[src/rtl/keypad_entry_scanner.sv]
// 4x4 keypad scanner with scan-level debounce, NUM_DIGITS-nibble hex entry buffer
// (backspace/submit), and a time-multiplexed seven-segment digit driver.
module keypad_entry_scanner #(
   parameter int unsigned NUM_DIGITS     = 4,
   parameter int unsigned SCAN_DIV       = 100000,
   parameter int unsigned DEBOUNCE_SCANS = 4,
   parameter int unsigned REFRESH_DIV    = 100000
) (
   input  logic                              clk,
   input  logic                              rst,
   input  logic [3:0]                        row,
   output logic [3:0]                        col,
   input  logic                              btn_back,
   input  logic                              btn_submit,
   output logic [NUM_DIGITS-1:0]             an,
   output logic [3:0]                        hex_out,
   output logic                              blank,
   output logic [$clog2(NUM_DIGITS+1)-1:0]   count,
   output logic [4*NUM_DIGITS-1:0]           guess,
   output logic                              guess_valid
);

   localparam int unsigned CW  = $clog2(NUM_DIGITS + 1);
   localparam int unsigned DW  = $clog2(NUM_DIGITS);
   localparam int unsigned EW  = 4 * NUM_DIGITS;
   localparam int unsigned SDW = $clog2(SCAN_DIV + 1);
   localparam int unsigned RDW = $clog2(REFRESH_DIV + 1);
   localparam int unsigned DBW = $clog2(DEBOUNCE_SCANS + 1);

   typedef enum logic [1:0] {ST_IDLE, ST_CAND, ST_HELD, ST_REL} deb_state_t;

   function automatic logic [3:0] key_map(input logic [1:0] c, input logic [1:0] r);
      case ({c, r})
         4'b00_00: key_map = 4'h1;
         4'b00_01: key_map = 4'h4;
         4'b00_10: key_map = 4'h7;
         4'b00_11: key_map = 4'h0;
         4'b01_00: key_map = 4'h2;
         4'b01_01: key_map = 4'h5;
         4'b01_10: key_map = 4'h8;
         4'b01_11: key_map = 4'hF;
         4'b10_00: key_map = 4'h3;
         4'b10_01: key_map = 4'h6;
         4'b10_10: key_map = 4'h9;
         4'b10_11: key_map = 4'hE;
         4'b11_00: key_map = 4'hA;
         4'b11_01: key_map = 4'hB;
         4'b11_10: key_map = 4'hC;
         default:  key_map = 4'hD;
      endcase
   endfunction

   logic [SDW-1:0] scan_cnt;
   logic [1:0]     col_idx;
   logic [3:0]     row_s1, row_s2;
   logic           scan_found;
   logic [3:0]     scan_code;
   logic           col_last, scan_done, row_hit, key_found_c;
   logic [1:0]     row_idx;
   logic [3:0]     code_c, code_now;

   assign col_last    = (scan_cnt == SDW'(SCAN_DIV - 1));
   assign scan_done   = col_last && (col_idx == 2'd3);
   assign row_hit     = (row_s2 != 4'hF);
   assign code_c      = key_map(col_idx, row_idx);
   assign key_found_c = scan_found || row_hit;
   assign code_now    = scan_found ? scan_code : code_c;

   // lowest-numbered low row wins
   always_comb begin
      row_idx = 2'd3;
      casez (row_s2)
         4'b???0: row_idx = 2'd0;
         4'b??01: row_idx = 2'd1;
         4'b?011: row_idx = 2'd2;
         default: row_idx = 2'd3;
      endcase
   end

   // column drive, row synchronizer and first-key-per-scan capture
   always_ff @(posedge clk) begin
      if (rst) begin
         scan_cnt   <= '0;
         col_idx    <= 2'd0;
         col        <= 4'b1110;
         row_s1     <= 4'hF;
         row_s2     <= 4'hF;
         scan_found <= 1'b0;
         scan_code  <= 4'h0;
      end else begin
         row_s1 <= row;
         row_s2 <= row_s1;
         if (col_last) begin
            scan_cnt <= '0;
            col_idx  <= col_idx + 2'd1;
            col      <= ~(4'b0001 << 2'(col_idx + 2'd1));
            if (col_idx == 2'd3) begin
               scan_found <= 1'b0;
            end else if (!scan_found && row_hit) begin
               scan_found <= 1'b1;
               scan_code  <= code_c;
            end
         end else begin
            scan_cnt <= scan_cnt + SDW'(1);
         end
      end
   end

   deb_state_t     state, state_next;
   logic [DBW-1:0] deb_cnt, deb_cnt_next;
   logic [3:0]     cand_code, cand_code_next;
   logic           press_c;
   logic [3:0]     press_code_c;

   always_ff @(posedge clk) begin
      if (rst) begin
         state     <= ST_IDLE;
         deb_cnt   <= '0;
         cand_code <= 4'h0;
      end else begin
         state     <= state_next;
         deb_cnt   <= deb_cnt_next;
         cand_code <= cand_code_next;
      end
   end

   // debounce decision, taken once per completed four-column scan
   always_comb begin
      state_next     = state;
      deb_cnt_next   = deb_cnt;
      cand_code_next = cand_code;
      press_c        = 1'b0;
      press_code_c   = cand_code;
      if (scan_done) begin
         case (state)
            ST_IDLE: begin
               if (key_found_c) begin
                  if (DEBOUNCE_SCANS == 1) begin
                     press_c      = 1'b1;
                     press_code_c = code_now;
                     state_next   = ST_HELD;
                  end else begin
                     state_next     = ST_CAND;
                     deb_cnt_next   = DBW'(1);
                     cand_code_next = code_now;
                  end
               end
            end
            ST_CAND: begin
               if (!key_found_c) begin
                  state_next = ST_IDLE;
               end else if (code_now != cand_code) begin
                  cand_code_next = code_now;
                  deb_cnt_next   = DBW'(1);
               end else if (deb_cnt + DBW'(1) == DBW'(DEBOUNCE_SCANS)) begin
                  press_c    = 1'b1;
                  state_next = ST_HELD;
               end else begin
                  deb_cnt_next = deb_cnt + DBW'(1);
               end
            end
            ST_HELD: begin
               if (!key_found_c) begin
                  if (DEBOUNCE_SCANS == 1) begin
                     state_next = ST_IDLE;
                  end else begin
                     state_next   = ST_REL;
                     deb_cnt_next = DBW'(1);
                  end
               end
            end
            default: begin
               if (key_found_c) begin
                  state_next = ST_HELD;
               end else if (deb_cnt + DBW'(1) == DBW'(DEBOUNCE_SCANS)) begin
                  state_next = ST_IDLE;
               end else begin
                  deb_cnt_next = deb_cnt + DBW'(1);
               end
            end
         endcase
      end
   end

   logic [EW-1:0] entry;
   logic          back_q, submit_q, back_edge, submit_edge;

   assign back_edge   = btn_back && !back_q;
   assign submit_edge = btn_submit && !submit_q;

   // entry buffer: submit beats back beats press; losers are dropped
   always_ff @(posedge clk) begin
      if (rst) begin
         back_q      <= 1'b0;
         submit_q    <= 1'b0;
         entry       <= '0;
         count       <= '0;
         guess       <= '0;
         guess_valid <= 1'b0;
      end else begin
         back_q      <= btn_back;
         submit_q    <= btn_submit;
         guess_valid <= 1'b0;
         if (submit_edge) begin
            if (count == CW'(NUM_DIGITS)) begin
               guess       <= entry;
               guess_valid <= 1'b1;
               entry       <= '0;
               count       <= '0;
            end
         end else if (back_edge) begin
            if (count != '0) begin
               entry <= {4'h0, entry[EW-1:4]};
               count <= count - CW'(1);
            end
         end else if (press_c) begin
            if (count < CW'(NUM_DIGITS)) begin
               entry <= {entry[EW-5:0], press_code_c};
               count <= count + CW'(1);
            end
         end
      end
   end

   logic [RDW-1:0] ref_cnt;
   logic [DW-1:0]  dig;

   // digit refresh; anode and its data are registered from the same index
   always_ff @(posedge clk) begin
      if (rst) begin
         ref_cnt <= '0;
         dig     <= '0;
         an      <= ~NUM_DIGITS'(1);
         hex_out <= 4'h0;
         blank   <= 1'b1;
      end else begin
         if (ref_cnt == RDW'(REFRESH_DIV - 1)) begin
            ref_cnt <= '0;
            dig     <= (dig == DW'(NUM_DIGITS - 1)) ? '0 : dig + DW'(1);
         end else begin
            ref_cnt <= ref_cnt + RDW'(1);
         end
         an      <= ~(NUM_DIGITS'(1) << dig);
         hex_out <= entry[{dig, 2'b00} +: 4];
         blank   <= (CW'(dig) >= count);
      end
   end

endmodule

[config.mk]
export PLATFORM = asap7
export DESIGN_NAME = keypad_entry_scanner
export DESIGN_NICKNAME = d
export VERILOG_FILES = /design/src/rtl/keypad_entry_scanner.sv
export SDC_FILE = /design/constraint.sdc
export NUM_CORES = 1
export LEC_CHECK = 0
export ABC_CLOCK_PERIOD_IN_PS = 410
export BUFFER_PORTS_ARGS = -buffer_cell BUFx2_ASAP7_75t_R
export CAP_MARGIN = 40
export CORE_MARGIN = 1.5
export CORE_UTILIZATION = 25
export CORNER = TC
export CTS_CLUSTER_DIAMETER = 10
export CTS_CLUSTER_SIZE = 30
export DETAILED_ROUTE_END_ITERATION = 12
export PLACE_DENSITY = 0.51
export SKIP_CTS_REPAIR_TIMING = 1
export SYNTH_ARGS = -nofsm -noshare
export SYNTH_HDL_FRONTEND = slang
export SYNTH_SLANG_ARGS = --single-unit
[constraint.sdc]
# times in ps, capacitances in fF
create_clock -name clk -period 410 [get_ports clk]
set_input_delay 82 -clock clk [delete_from_list [all_inputs] [get_ports clk]]
set_output_delay 82 -clock clk [all_outputs]
set_load 5 [all_outputs]
==> results of run 1 <==
-- worst register-to-register path, stage delays in order, from the launching register on --
cell and delay [ps]:
DFFHQNx1 90, NAND2x1 51, AO211x2 37, AO221x1 22
AND4x1 38, AND4x1 45, BUFx3 37, OA211x2 34
AO21x1 16
-- layout make-up --
type                       instances  area [µm²]
inverter                          71        3.12
sequential                       111        32.4
clock inverter                     3       0.583
multi-input combinational        403        41.1
clock buffer                      13        1.66
fill                            1413         226
timing repair buffer              51        3.94
tap                              130        3.79
-- state kept, by name (all words and copies together) (netlist names), 2 cells and up --
signal and count:
ref_cnt 17, scan_cnt 17, entry 16, guess 16, an 4, cand_code 4
col 4, hex_out 4, row_s1 4, row_s2 4, scan_code 4, count 3
deb_cnt 3, col_idx 2, dig 2, state 2
-- cell usage after synthesis --
cell,instances
AO221x1,2
XOR2x2,7
OR4x1,6
XNOR2x1,1
AO31x2,3
OAI21x1,8
OA211x2,54
MAJx2,1
AO211x2,1
OA21x2,25
NAND3x1,1
AND3x1,33
OR2x2,22
AOI211x1,4
NOR2x1,25
AND4x1,8
BUFx6f,1
BUFx2,39
NAND2x1,82
BUFx3,1
AND2x2,26
AND3x2,1
OAI22x1,2
AO32x1,4
AND5x1,4
NOR3x1,4
XNOR2x2,9
AO22x1,1
AO21x1,30
INVx1,71
OR5x1,8
AOI21x1,4
OR3x1,27
DFFHQNx1,111
-- per-layer routing --
| layer | part of all wire (%) | global-route usage (%) | vias to the layer above |
|---|---|---|---|
| M7 | 0 | 0 | - |
| M6 | 0 | 0 | 0 |
| M5 | 2.3 | 1.28 | 0 |
| M4 | 4.1 | 1.20 | 28 |
| M3 | 46 | 8.06 | 122 |
| M2 | 48 | 10.1 | 2738 |
| M1 | - | - | 2155 |
-- cells by family after synthesis --
kind of cell               count (synthesis)  synth area share [%]
AOI/OAI and AO/OA                        138                  19.7
and+or+nand+nor                          247                  28.3
buffers and inverters                    112                  7.76
xor gates and xnor gates                  17                  3.44
DFF                                      111                  40.6
adders and majority gates                  1                 0.165
-- power groups by stage --
stage                     Sequential [mW]  Combinational [mW]  Clock [mW]
after CTS                           0.334              0.0570       0.202
after global routing                0.334              0.0595       0.209
final                               0.334              0.0564       0.196
after detailed placement            0.349              0.0569           0
after global placement              0.349              0.0569           0
after floorplan                     0.346              0.0519           0
-- worst paths after layout --
kind                                         endpoint  slack [ps]
worst min-delay path             row_s1[0]$_SDFF_PP1_          29
worst max register to register  count[2]$_SDFFE_PP0P_          31
worst max-delay path            count[2]$_SDFFE_PP0P_          31
worst min register to register   row_s2[1]$_SDFF_PP1_          45
-- per-stage QoR --
step | utilization [%] | hold slack, ps | worst slack, ps
4_1_cts | 27.7 | 24.3 | 31.5
3_3_place_gp | 27.0 | 45.7 | 34.5
6_report | 27.7 | 29.3 | 30.9
5_1_grt | 27.7 | 22.7 | 16.8
3_5_place_dp | 27.0 | 46.1 | 32.8
2_1_floorplan | - | 45.7 | 29.7
==> flow_summary.json, run 1 <==
{
  "m4_length_um": 61,
  "relSlewSlack_pct": 47.7,
  "slowest_stage": "DFFHQNx1",
  "startpoint": "col_idx[1]$_SDFFE_PP0P_",
  "worstMarginPinSlew_ps": 167,
  "maxCapViolCount": 0,
  "cts_tree": "built",
  "slowest_delay_ps": 90,
  "drive_gt1_share_pct": 33.3,
  "crit_buf_inv": 1,
  "gp_congestion": 0.542,
  "finalSetupTns_ps": 0,
  "cp_cell_sequence": "NAND2x1 > AO211x2 > AO221x1 > AND4x1 > AND4x1 > BUFx3 > OA211x2 > AO21x1",
  "cpMostUsedCell": "AND4x1",
  "dpl.cell_count": 766,
  "place_area_um2": 84.3,
  "syn_nets": 634,
  "clkPwrFrac_pct": 33.4,
  "finalPower_uw": 586,
  "cts_sinks": 111,
  "intPower_uw": 433,
  "routed_via_density": 6.45,
  "fin_cells": 782,
  "route.detailed.wl_per_inst_um": 1.92,
  "dp_hpwl_um": 1060,
  "fin_crit_ps": 379,
  "path_class": "reg2reg",
  "clk_pin_slew_worst_paths_ps": 32,
  "ys_types": 34,
  "pin_count": 41,
  "vias": 5043,
  "wl_m2_um": 713,
  "grt_first_pass_wirelength_um": 2380,
  "p_switching_uw": 153,
  "synth.area.top_cells": "DFFHQNx1, NAND2x1, OA211x2, INVx1, AND3x1",
  "reg2reg_depth": 8,
  "p_sw_share_pct": 26.1,
  "synth_cells": 626,
  "hold_path_startpoint": "row[0]",
  "powerDensity_mw_per_mm2": 6770,
  "fin_crit_sh_pct": 92.5,
  "cp.arrival_ps": 439,
  "synth_area_um2": 79.7,
  "clk_latency_ps": 71,
  "skew_ps": 6.72,
  "yosysSeqAreaShare_pct": 40.6,
  "dieArea_um2": 435,
  "areaGrowthSynthToFinish_pct": 8.68,
  "start_kind": "flop",
  "dr.pass1.iters": 4,
  "ys_ff_latch": 111,
  "totalWireLength_um": 1500,
  "grt_pass1_vias": 4712,
  "ant_nets": 0,
  "p_leak_nw": 81.7,
  "fin_area_um2": 86.6,
  "die_width_um": 20.8,
  "core_um2": 313,
  "cts_buffers": 9,
  "grt_usage_pct": 4.24,
  "hold-path-cell-count": 2,
  "status": "finished clean",
  "yosysTopAreaCellShare_pct": 40.6,
  "yosys.area.top_type": "DFFHQNx1",
  "die_height_um": 20.8,
  "regToRegStartpoint": "col_idx[1]$_SDFFE_PP0P_",
  "clock_path_buffers": 2,
  "ir_drop_uv": 1940,
  "cts_root_buf": "BUFx4",
  "layout_commonest_cell": "DFFHQNx1",
  "drtIter0Drc": 116,
  "hold_viol": 0,
  "maxSlewViolCount": 0,
  "postSynthAreaPerCell_um2": 0.127,
  "std_cell_rows": 65,
  "htree_levels": 3,
  "pwr-share-comb_pct": 9.6,
  "drc": 0,
  "port_buffers": 40,
  "wl_m3_um": 689,
  "nNetsFinal": 655,
  "grt_setup_unrepaired": "false",
  "worstPathMaxFanout": 14,
  "yosys_warnings": 1,
  "grt_max_degree": 39,
  "cp_data_required_time_ps": 470,
  "setup_viol": 0,
  "grt-ovfl-total": 0,
  "fmax_mhz": 2640,
  "final_cell_mix": "DFFHQNx1, NAND2x1, INVx1, OA211x2, BUFx2",
  "seq_power_share_pct": 57.0,
  "endpoint_kind": "flop",
  "cp_num_cells": 8,
  "hp-class": "in2reg",
  "diodes": 0,
  "path_delay_family": "simple AND/OR/NAND/NOR gates",
  "start_util_pct": 25.5
}
Note: power is estimated with default switching activity, not from simulation.
==> inputs of run 2 (changes only) <==
Settings changed: CELL_PAD_IN_SITES_DETAIL_PLACEMENT set to 0, CELL_PAD_IN_SITES_GLOBAL_PLACEMENT set to 1, PLACE_DENSITY 0.51 to 0.58.
==> flow_summary.json, run 2 (synthesis gave the netlist of run 1 again) <==
{
  "grt_pass1_vias": 4780,
  "layout_commonest_cell": "DFFHQNx1",
  "vias": 5198,
  "cp.arrival_ps": 440,
  "reg2reg_depth": 8,
  "hold_viol": 0,
  "rr_endpoint": "entry[6]$_SDFFE_PP0P_",
  "fmax_mhz": 2620,
  "maxCapViolCount": 0,
  "drive_gt1_share_pct": 33.6,
  "drtIter0Drc": 214,
  "clock_path_buffers": 2,
  "path_delay_family": "compound AO/OA/AOI/OAI gates",
  "grt-ovfl-total": 0,
  "pin_count": 41,
  "route.detailed.wl_per_inst_um": 1.96,
  "worstPathMaxFanout": 14,
  "dp_hpwl_um": 1100,
  "reg_top3": "ref_cnt: 17 flops, scan_cnt: 17 flops",
  "start_util_pct": 25.5,
  "cpMostUsedCell": "OA211x2",
  "cts_tree": "built",
  "skew_ps": 5.94,
  "startpoint": "col_idx[0]$_SDFFE_PP0P_",
  "grt_usage_pct": 4.33,
  "crit_buf_inv": 1,
  "gp_congestion": 0.520,
  "final_util_pct": 27.9,
  "cts_sinks": 111,
  "start_kind": "flop",
  "diodes": 0,
  "critPathCapture": "entry[6]$_SDFFE_PP0P_",
  "p_leak_nw": 81.9,
  "final_cell_mix": "DFFHQNx1, NAND2x1, INVx1, OA211x2, BUFx2",
  "cp_num_cells": 8,
  "worstMarginPinSlew_ps": 166,
  "rrSetupSlack_ps": 28,
  "std_cell_rows": 65,
  "finalSetupTns_ps": 0,
  "slowest_stage": "DFFHQNx1",
  "totalWireLength_um": 1540,
  "dieArea_um2": 435,
  "grt_setup_unrepaired": "false",
  "ant_nets": 0,
  "nNetsFinal": 658,
  "setup_viol": 0,
  "path_class": "reg2reg",
  "routed_via_density": 6.62,
  "dr.pass1.iters": 3,
  "clk_latency_ps": 71,
  "powerDensity_mw_per_mm2": 6550,
  "relSlewSlack_pct": 48.1,
  "endpoint_kind": "flop",
  "areaGrowthSynthToFinish_pct": 9.44,
  "hp-class": "in2reg",
  "grt_max_degree": 57,
  "drc": 0,
  "fin_crit_sh_pct": 93.1,
  "clk_pin_slew_worst_paths_ps": 35,
  "cts_root_buf": "BUFx4",
  "cts_buffers": 9,
  "fin_crit_ps": 382,
  "regToRegStartpoint": "col_idx[0]$_SDFFE_PP0P_",
  "ir_drop_uv": 1790,
  "grt_first_pass_wirelength_um": 2430,
  "cp_data_required_time_ps": 468,
  "maxSlewViolCount": 0,
  "die_width_um": 20.8,
  "slowest_delay_ps": 76,
  "die_height_um": 20.8,
  "htree_levels": 3,
  "status": "finished clean",
  "core_um2": 313,
  "cp_cell_sequence": "BUFx3 > OR2x2 > OA211x2 > OA21x2 > OA211x2 > AND4x1 > NOR2x1 > AO21x1",
  "port_buffers": 40
}
## run 2: power breakdown
| group | total [mW] | leakage (nW) | switching [mW] | internal [mW] |
|---|---|---|---|---|
| registers | 0.334 | 24.3 | 0.00741 | 0.327 |
| clock network | 0.180 | 2.21 | 0.126 | 0.0542 |
| logic | 0.0567 | 55.4 | 0.0316 | 0.0251 |
| total | 0.571 | 81.9 | 0.165 | 0.406 |
## run 2: layer usage
metal	wire, µm	GRT usage [%]
M7	0	0
M6	0	0
M5	26	1.00
M4	78	1.42
M3	744	8.59
M2	689	10.0
## run 2: through the flow
step / hold slack [ps] / total power [mW] / setup WS (ps) / std cells / cell area (µm²)
5_1_grt: 20.7 / 0.590 / 14.5 / 785 / 87.2
4_1_cts: 23.7 / 0.577 / 29.8 / 785 / 87.2
2_1_floorplan: 45.7 / 0.397 / 29.7 / 626 / 79.7
3_5_place_dp: 45.9 / 0.406 / 32.2 / 769 / 84.6
6_report: 27.0 / 0.571 / 28.4 / 785 / 87.2
3_3_place_gp: 45.7 / 0.406 / 34.7 / 769 / 84.6
## run 2: cell type report
cell class / instances / area (µm²)
sequential: 111 / 32.4
tap: 130 / 3.79
timing repair buffer: 54 / 4.20
fill: 1438 / 226
clock inverter: 7 / 1.68
multi-input combinational: 403 / 41.1
clock buffer: 9 / 0.919
inverter: 71 / 3.12
## run 2: worst min path at each step
stage / endpoint / cells past startpoint / startpoint
CTS: row_s1[2]$_SDFF_PP1_ / 2 / row[2]
detailed placement: row_s2[3]$_SDFF_PP1_ / 1 / row_s1[3]$_SDFF_PP1_
finish: row_s1[2]$_SDFF_PP1_ / 2 / row[2]
global route: row_s1[0]$_SDFF_PP1_ / 2 / row[0]
floorplan: row_s2[0]$_SDFF_PP1_ / 1 / row_s1[0]$_SDFF_PP1_
global placement: row_s2[3]$_SDFF_PP1_ / 1 / row_s1[3]$_SDFF_PP1_
